$ cat src/rtl/data_mem_arbiter.sv
// Round-robin arbiter sharing one synchronous-read data memory between the
// CPU load/store port (0) and the debug/loader port (1).
//
// state  | meaning
// IDLE   | waiting for a request; grant decided here
// ACCESS | memory inputs presented; write acks here
// RDWAIT | waiting out the memory read latency
// RESP   | read data registered; read acks here
module data_mem_arbiter #(
  parameter int ADDR_W   = 11,
  parameter int DATA_W   = 32,
  parameter int READ_LAT = 1
) (
  input  logic              clk,
  input  logic              rst_n,
  input  logic              req0,
  input  logic              we0,
  input  logic [ADDR_W-1:0] addr0,
  input  logic [DATA_W-1:0] wdata0,
  output logic              ack0,
  output logic [DATA_W-1:0] rdata0,
  input  logic              req1,
  input  logic              we1,
  input  logic [ADDR_W-1:0] addr1,
  input  logic [DATA_W-1:0] wdata1,
  output logic              ack1,
  output logic [DATA_W-1:0] rdata1,
  output logic              mem_wren,
  output logic [ADDR_W-1:0] mem_addr,
  output logic [DATA_W-1:0] mem_data,
  input  logic [DATA_W-1:0] mem_q,
  output logic              busy
);

  localparam logic [1:0] IDLE   = 2'd0;
  localparam logic [1:0] ACCESS = 2'd1;
  localparam logic [1:0] RDWAIT = 2'd2;
  localparam logic [1:0] RESP   = 2'd3;

  localparam int CNT_W = (READ_LAT > 1) ? $clog2(READ_LAT) : 1;

  logic [1:0]       state;
  logic             grant;
  logic             last_grant;
  logic [CNT_W-1:0] cnt;
  logic             pick;
  logic             any_req;
  logic             done;

  // On a tie the port that did not win last time gets the memory.
  always_comb begin
    any_req = req0 | req1;
    pick    = (req0 && req1) ? ~last_grant : req1;
  end

  always_ff @(posedge clk or negedge rst_n) begin
    if (!rst_n) begin
      state      <= IDLE;
      grant      <= 1'b0;
      last_grant <= 1'b1;
      cnt        <= '0;
      mem_wren   <= 1'b0;
      mem_addr   <= '0;
      mem_data   <= '0;
      rdata0     <= '0;
      rdata1     <= '0;
    end else begin
      case (state)
        IDLE: begin
          if (any_req) begin
            grant      <= pick;
            last_grant <= pick;
            mem_addr   <= pick ? addr1 : addr0;
            mem_data   <= pick ? wdata1 : wdata0;
            mem_wren   <= pick ? we1 : we0;
            state      <= ACCESS;
          end else begin
            mem_wren <= 1'b0;
          end
        end
        ACCESS: begin
          if (mem_wren) begin
            mem_wren <= 1'b0;
            state    <= IDLE;
          end else begin
            cnt   <= CNT_W'(READ_LAT - 1);
            state <= RDWAIT;
          end
        end
        RDWAIT: begin
          if (cnt != '0) begin
            cnt <= cnt - 1'b1;
          end else begin
            if (grant) rdata1 <= mem_q;
            else       rdata0 <= mem_q;
            state <= RESP;
          end
        end
        RESP:    state <= IDLE;
        default: state <= IDLE;
      endcase
    end
  end

  // Writes complete in ACCESS (mem_wren is still high there), reads in RESP.
  assign done = ((state == ACCESS) && mem_wren) || (state == RESP);
  assign ack0 = done && !grant;
  assign ack1 = done && grant;
  assign busy = (state != IDLE);

endmodule

$ cat config.mk
export PLATFORM = ihp-sg13g2
export DESIGN_NAME = data_mem_arbiter
export DESIGN_NICKNAME = d
export VERILOG_FILES = /design/src/rtl/data_mem_arbiter.sv
export SDC_FILE = /design/constraint.sdc
export NUM_CORES = 1
export LEC_CHECK = 0
export ABC_AREA = 1
export BUFFER_PORTS_ARGS = -buffer_cell sg13g2_buf_4
export CAP_MARGIN = 20
export CORE_ASPECT_RATIO = 0.8
export CORE_MARGIN = 20
export CORE_UTILIZATION = 40
export DETAILED_ROUTE_END_ITERATION = 7
export GPL_TIMING_DRIVEN = 0
export PLACE_DENSITY = 0.74
export RECOVER_POWER = 50
export REMOVE_ABC_BUFFERS = 1
export SYNTH_ARGS = -nofsm -noshare
export SYNTH_HDL_FRONTEND = slang
export SYNTH_SLANG_ARGS = --single-unit
$ cat constraint.sdc
create_clock -name clk -period 0.88 [get_ports clk]
set_input_delay 0.088 -clock clk [delete_from_list [all_inputs] [get_ports clk]]
set_output_delay 0.088 -clock clk [all_outputs]
set_load 0.01 [all_outputs]
==> results of run 1 <==
[kinds of logic (layout without fill, tap and decap cells)]
kind of cell / Yosys count / after routing / share of synthesized area (%)
AOI/OAI and AO/OA: 68 / 68 / 6.837
buffers and inverters: 80 / 532 / 8.104
DFF: 112 / 112 / 60.81
and+or+nand+nor: 255 / 255 / 24.25
[report_power, final]
part           internal, µW  total [µW]  switching, µW
clock network          2720        4220           1490
registers             10400       11500           1120
logic                  7010       11900           4850
[registers in the layout (all words and copies together) (netlist names)]
| name | cells |
|---|---|
| mem_wren | 1 |
| mem_addr | 11 |
| rdata0 | 32 |
| last_grant | 1 |
| state | 2 |
| mem_data | 32 |
| rdata1 | 32 |
| grant | 1 |
[timing repair]
action                                  CTS  global route
cloned                                    0             0
pin swaps                                51            38
gates resized for setup                 192            97
setup buffers                            33            36
endpoints found under the setup margin  120           118
endpoints found under the hold margin    96             3
hold buffers                             94             3
[per-stage QoR]
| stage | setup TNS [ns] | setup slack, ns | power, µW |
|---|---|---|---|
| floorplan | -76.72 | -0.7428 | 13850 |
| global placement | -159.73 | -1.503 | 18000 |
| detailed placement | -66.97 | -1.263 | 18840 |
| CTS | -7.369 | -0.1762 | 25840 |
| global route | -18.62 | -0.2323 | 28610 |
| finish | -11.67 | -0.1849 | 27570 |
[worst max-delay path, cell delays in order (launching register included)]
cell	delay (ns)
dfrbpq_2	0.20
inv_2	0.04
nand2_2	0.07
nor2_2	0.09
buf_8	0.10
buf_16	0.07
inv_16	0.03
buf_16	0.07
buf_16	0.08
buf_16	0.08
nand2_2	0.03
nand3_1	0.08
[layout by cell type (no fill, tap or decap)]
master and n:
a21oi_1 1, and2_1 1, buf_1 58, buf_16 49
buf_2 15, buf_4 241, buf_8 33, dfrbpq_1 110
dfrbpq_2 2, dlygate4sd2_1 1, dlygate4sd3_1 97, inv_1 34
inv_16 1, inv_2 2, inv_4 1, nand2_1 55
nand2_2 61, nand2b_1 1, nand3_1 88, nand4_1 43
nor2_1 2, nor2_2 4, o21ai_1 67
[cells in the mapped netlist, drive strengths merged]
cell / count
inv: 38
dfrbpq: 112
o21ai: 67
nand2b: 1
nand4: 43
nor2: 6
nand2: 116
buf: 42
a21oi: 1
and2: 1
nand3: 88
[area by class of cell]
class / instances / share of cell area (%)
multi-input cells: 323 / 17.36
inverters: 38 / 1.407
repair buffers: 477 / 45.40
clock buffers: 17 / 4.303
flip-flops and latches: 112 / 31.53
[metal layers]
metal	vias to the layer above	routed length [µm]	part of all wire (%)
Metal1	2755	-	-
Metal2	2803	19290	60
Metal3	239	10930	34
Metal4	2	2145	6.6
Metal5	-	0	0
[worst paths after layout]
path,from,endpoint,cells after the start
hold reg to reg,rdata0[4],rdata0[4],2
setup / recovery,state[0],mem_data[13],11
setup reg to reg,state[0],mem_data[13],11
hold / removal,wdata1[8],mem_data[8],3
min in group asynchronous,rst_n,rdata1[17],2
max in group asynchronous,rst_n,rdata0[11],5
==> results.cfg, run 1 <==
[status]
outcome = finished with violations
violations = max-fanout violations, negative setup slack

[sta]
setup_violations = 118
rsz0062_at_grt = true
tightest_slew_ns = 0.2600
maxSlewHeadroom_pct = 89.63
drv_fanout = 1
min_period_ns = 1.065
period_share_pct = 121.0
slew_viol_final = 0
setup_ws_ns = -0.1849
fin_worst_skew_ns = 0.004370
max_freq_mhz = 939.0
fin_hold_ws_ns = 0.007180
hold_viol = 0

[floorplanning]
die_y_um = 174.3
die_area_um2 = 36250
tapCellCount = 0
rows = 34
ios = 235
die_w_um = 207.9
start_util_pct = 41.91
coreArea_um2 = 21530

[setup_path]
crit_required_ns = 1.05
cp-end-kind = flip-flop
r2r_slack_ns = -0.18
crit_arrival_ns = 1.23
worstPathMaxFanout = 8
worstSetupStartpointType = flip-flop
critical_path_class = flip-flop to flip-flop

[cts]
clockBufferDepth = 2
clock-root-buffer = buf_8
cts_tree = done
clk_latency_ns = 0.30
htreeDepth = 4
clk_pin_slew_worst_paths_ns = 0.03
cts_buffers = 17
cts.sinks = 112

[final_layout]
fin_cells = 967
syn_to_final_growth_pct = 92.98
seq_area_um2 = 5490
n_fill_cell = 745
design_area_um2 = 17410
multiInputGateArea_um2 = 3023
post-route-util_pct = 80.88
diodes = 0
drive_gt1_share_pct = 42.30
layout.nets = 1093

[routing]
ant_nets = 0
drc = 0
wl_per_cell_um = 33.47
wirelength_mm = 32.37
firstDrtPassIters = 4
drtIter0Drc = 350
num_vias = 5799
via_per_inst = 5.997

[global_route]
grt_pass1_wl_mm = 45.89
grt.metal2_usage_pct = 32.25
grt_util_metal4_pct = 0.7622
gr-usage-metal3_pct = 13.93
grt_max_degree = 17
first_global_vias = 5780
top_usage_layer = Metal2
grt-ovfl-total = 0
grt_use_total_pct = 11.23
antenna_found_initial = 0

[placed_design]
dp.final_hpwl_mm = 22.17
dpl-instance-area_um2 = 12550
dp_cells = 797
port-buffer-count = 234
place_congestion = 0.5289

[pwr]
cellPowerDensity_nw_per_um2 = 1583
peakVddDrop_mv = 18.86
p_leak_uw = 0.4883

[flow_run]
cap_violations = 0

[synthesis]
synth-seq-cells = 112
yosys_warnings = 1
yosysTopAreaCellShare_pct = 60.81
syn_avg_cell_area_um2 = 17.52
ys_seq_area_share_pct = 60.81
syn_area_um2 = 9023
netlist_top_cells_area = dfrbpq_1, nand2_1, nand3_1
ys_types = 17
syn_inst = 515
yosysTopAreaCell = dfrbpq_1

[hold_path]
min_path_type = primary input to flip-flop
Power figures use the tool's default switching activity.
==> run 2, diff against run 1 <==
Settings changed: CORE_MARGIN 20 to 35, PLACE_DENSITY 0.74 to 0.73, SKIP_CTS_REPAIR_TIMING from default to 1.
==> results.cfg, run 2 (same netlist as run 1, synthesis figures left out) <==
[sta]
tns_ns = -9.192
maxSlewHeadroom_pct = 89.94
tightest_slew_ns = 0.2523
rsz0062_at_grt = true
drv_fanout = 1
setup_violations = 98
period_share_pct = 122.3
fin_hold_ws_ns = -0.01353
setup_ws_ns = -0.1965
min_period_ns = 1.076
hold_viol = 2
max_freq_mhz = 929.0
fin_worst_skew_ns = 0.01111
slew_viol_final = 0

[cts]
cts_tree = done
cts.sinks = 112
htreeDepth = 4
clockBufferDepth = 2
clock-root-buffer = buf_8
clk_latency_ns = 0.30
clk_pin_slew_worst_paths_ns = 0.03
cts_buffers = 17

[pwr]
combPwrFrac_pct = 40.5
sw_frac_of_total_pct = 27.21
p_leak_uw = 0.5329
seq_power_share_pct = 43.6
cellPowerDensity_nw_per_um2 = 1625
peakVddDrop_mv = 18.41
p_total_uw = 26160
p_sw_uw = 7118
p_clk_share_pct = 15.9
internal-power_uw = 19040

[floorplanning]
rows = 34
start_util_pct = 41.91
die_y_um = 204.3
tapCellCount = 0
die_area_um2 = 48620
die_w_um = 237.9
coreArea_um2 = 21530
ios = 235

[final_layout]
reg_top3 = mem_data: 32 flops, rdata0: 32 flops, rdata1: 32 flops
final_common_cell = buf_4
fin_cells = 923
n_fill_cell = 861
final_cell_mix = buf_4, dfrbpq_1, nand3_1, buf_1, nand2_1
syn_to_final_growth_pct = 78.34
diodes = 0
drive_gt1_share_pct = 36.73
multiInputGateArea_um2 = 2936
seq_area_um2 = 5492
layout.nets = 1049

[status]
violations = negative hold slack, max-fanout violations, negative setup slack
outcome = finished with violations

[routing]
firstDrtPassIters = 4
drtIter0Drc = 455
wl_per_cell_um = 36.89
ant_nets = 0
wirelength_mm = 34.05
via_per_inst = 6.042
drc = 0
num_vias = 5577

[setup_path]
worstSetupStartpointType = primary input
reg2reg_depth = 8
critical_path_class = primary input to flip-flop
worstPathMaxFanout = 8
crit_required_ns = 1.05
cp-end-kind = flip-flop
crit_arrival_ns = 1.25

[global_route]
grt_max_degree = 17
antenna_found_initial = 0
first_global_vias = 5124
grt-ovfl-total = 0
grt_use_total_pct = 7.999
grt_pass1_wl_mm = 43.13

[placed_design]
port-buffer-count = 234
dp_cells = 791
place_congestion = 0.5550
dp.final_hpwl_mm = 25.61
dp_slack_ns = -0.9119

[flow_run]
cap_violations = 0

[hold_path]
min_path_type = primary input to flip-flop
min_path_cells = 3
run 2: cell count changes in the layout (fill, tap and decap cells not counted), moves of 5 or more:
cell,before,now
buf_4,241,212
nand2_1,55,79
buf_2,15,10
nand2_2,61,37
buf_1,58,84
buf_16,49,37
dlygate4sd3_1,97,75
run 2: per-layer routing:
metal   routed length (µm)  track usage (%)  vias up
Metal5                   0                0        -
Metal4                1905                0        0
Metal3               11710            10.73      212
Metal2               20430            22.60     2710
Metal1                   -                -     2655
run 2: worst paths after layout:
path,startpoint,endpoint,slack [ns]
worst min register to register,rdata0[28],rdata0[28],0.29
max in group asynchronous,rst_n,mem_addr[5],0.07
worst max register to register,state[1],mem_addr[9],-0.17
min in group asynchronous,rst_n,mem_data[5],0.23
worst min-delay path,wdata0[7],mem_data[7],-0.01
worst max-delay path,req1,mem_addr[9],-0.20
run 2: per-stage QoR:
step                area [µm²]  utilization [%]  hold slack [ns]
finish                   16090            74.74         -0.01353
global route             16090            74.74        -0.001451
CTS                      13260            61.59         -0.03725
detailed placement       12510            58.11           0.2804
global placement         11900            55.28           0.2789
floorplan                 8504                -           0.1850
run 2: area by class of cell:
| type | instances | area share (%) |
|---|---|---|
| timing repair buffer | 433 | 41.55 |
| inverter | 38 | 1.421 |
| sequential | 112 | 34.13 |
| clock buffer | 17 | 4.657 |
| multi-input combinational | 323 | 18.24 |
run 2: power by group through the flow:
stage	registers (µW)	logic (µW)	clock network [µW]
4_1_cts	11300	7730	4210
3_3_place_gp	11200	7030	0
3_5_place_dp	11300	7690	0
2_1_floorplan	11600	2290	0
6_report	11400	10600	4160
5_1_grt	11600	11400	4380
run 2: worst max-delay path: stages:
cell     delay, ns
buf_4         0.07
buf_1         0.17
buf_1         0.22
nor2_2        0.08
nor2_2        0.09
buf_8         0.10
buf_16        0.07
buf_2         0.12
nand3_1       0.14
nand3_1       0.09
==> run 3, diff against run 2 <==
Settings changed: BUFFER_PORTS_ARGS -buffer_cell sg13g2_buf_4 to default, DONT_BUFFER_PORTS from default to 1, PLACE_DENSITY 0.73 to 0.61.
==> results.cfg, run 3 (same netlist as run 1, synthesis figures left out) <==
[sta]
max_freq_mhz = 900.8
fin_worst_skew_ns = 0.004822
fin_hold_ws_ns = -0.08379
period_share_pct = 126.2
tightest_slew_ns = 0.6004
min_period_ns = 1.110
maxSlewHeadroom_pct = 76.05
rsz0062_at_grt = true
hold_viol = 109
setup_violations = 92
setup_ws_ns = -0.2301
drv_fanout = 3
slew_viol_final = 0

[setup_path]
cp-end-kind = flip-flop
slowest_stage = dfrbpq_2
crit_top_cell = buf_8
critical_path_class = flip-flop to flip-flop
worstSetupStartpointType = flip-flop
slowest_delay_ns = 0.21
endpoint = mem_data[29]
crit_start = state[1]
rr_startpoint = state[1]
crit_arrival_ns = 1.28
reg2reg_depth = 9
crit_required_ns = 1.05
worstPathMaxFanout = 5
r2r_end = mem_data[29]
r2r_slack_ns = -0.23
worstPathCellList = inv_4, nand2_2, nor2_2, buf_8, inv_8, buf_16, buf_8, nand2_1, nand3_1

[final_layout]
seq_area_um2 = 5492
design_area_um2 = 13360
diodes = 0
n_fill_cell = 1001
fin_cells = 694
post-route-util_pct = 62.03
drive_gt1_share_pct = 18.30
layout.nets = 820
final_common_cell = dlygate4sd3_1
final_cell_mix = dlygate4sd3_1, dfrbpq_1, nand3_1, nand2_1, o21ai_1
multiInputGateArea_um2 = 2918
syn_to_final_growth_pct = 48.02
reg_top3 = mem_data: 32 flops, rdata0: 32 flops, rdata1: 32 flops

[global_route]
first_global_vias = 4008
grt_max_degree = 113
antenna_found_initial = 0
grt_pass1_wl_mm = 35.95
grt_use_total_pct = 6.845
grt-ovfl-total = 0

[floorplanning]
die_w_um = 237.9
die_y_um = 204.3
die_area_um2 = 48620
start_util_pct = 41.91
ios = 235
rows = 34
tapCellCount = 0
coreArea_um2 = 21530

[placed_design]
place_congestion = 0.5645
dpl-instance-area_um2 = 8976
dp.final_hpwl_mm = 21.31
dp_cells = 538
port-buffer-count = 0

[routing]
firstDrtPassIters = 4
wirelength_mm = 29.60
drc = 0
via_per_inst = 6.756
ant_nets = 0
drtIter0Drc = 454
num_vias = 4689
wl_per_cell_um = 42.65

[cts]
cts.sinks = 112
clk_latency_ns = 0.30
clk_pin_slew_worst_paths_ns = 0.03
clock-root-buffer = buf_8
clockBufferDepth = 2
cts_tree = done
htreeDepth = 4
cts_buffers = 17

[status]
outcome = finished with violations
violations = negative hold slack, max-fanout violations, negative setup slack

[pwr]
peakVddDrop_mv = 15.75
p_leak_uw = 0.6579
cellPowerDensity_nw_per_um2 = 1748

[hold_path]
min_path_type = primary input to async pin

[flow_run]
cap_violations = 0
run 3: final cells by class:
class,count,share of cell area [%]
clock buffer,17,5.611
inverter,38,1.712
multi-input combinational,323,21.84
sequential,112,41.12
timing repair buffer,204,29.71
run 3: per-layer routing:
layer / up-vias / track usage (%) / wire [µm]
Metal4: 2 / 0.1498 / 1766
Metal1: 2212 / - / -
Metal5: - / 0 / 0
Metal2: 2265 / 18.48 / 17070
Metal3: 210 / 9.737 / 10760
run 3: metrics by stage:
| step | total power [µW] | setup TNS [ns] | worst slack [ns] |
|---|---|---|---|
| 3_3_place_gp | 15240 | -142.85 | -1.492 |
| 2_1_floorplan | 13850 | -76.72 | -0.7428 |
| 6_report | 23340 | -11.28 | -0.2301 |
| 4_1_cts | 20170 | -43.89 | -0.7280 |
| 3_5_place_dp | 16010 | -42.97 | -0.7270 |
| 5_1_grt | 24350 | -18.57 | -0.2745 |
run 3: where the power goes:
part	switching, µW	total, µW	internal, µW
combinational	2900	6780	3880
clock	1410	4130	2720
sequential	2020	12400	10400
run 3: worst min-delay path by stage:
| stage | cells after the start | startpoint | to |
|---|---|---|---|
| 2_1_floorplan | 0 | rst_n | grant |
| 3_3_place_gp | 2 | addr0[8] | mem_addr[8] |
| 3_5_place_dp | 2 | wdata0[27] | mem_data[27] |
| 4_1_cts | 2 | wdata0[27] | mem_data[27] |
| 5_1_grt | 2 | wdata1[31] | mem_data[31] |
| 6_report | 0 | rst_n | grant |
run 3: critical path: cells and delay by family (launching register included):
kind | cells | cell delay, ns
buffers and inverters | 5 | 0.36
DFF | 1 | 0.21
and+or+nand+nor | 4 | 0.42
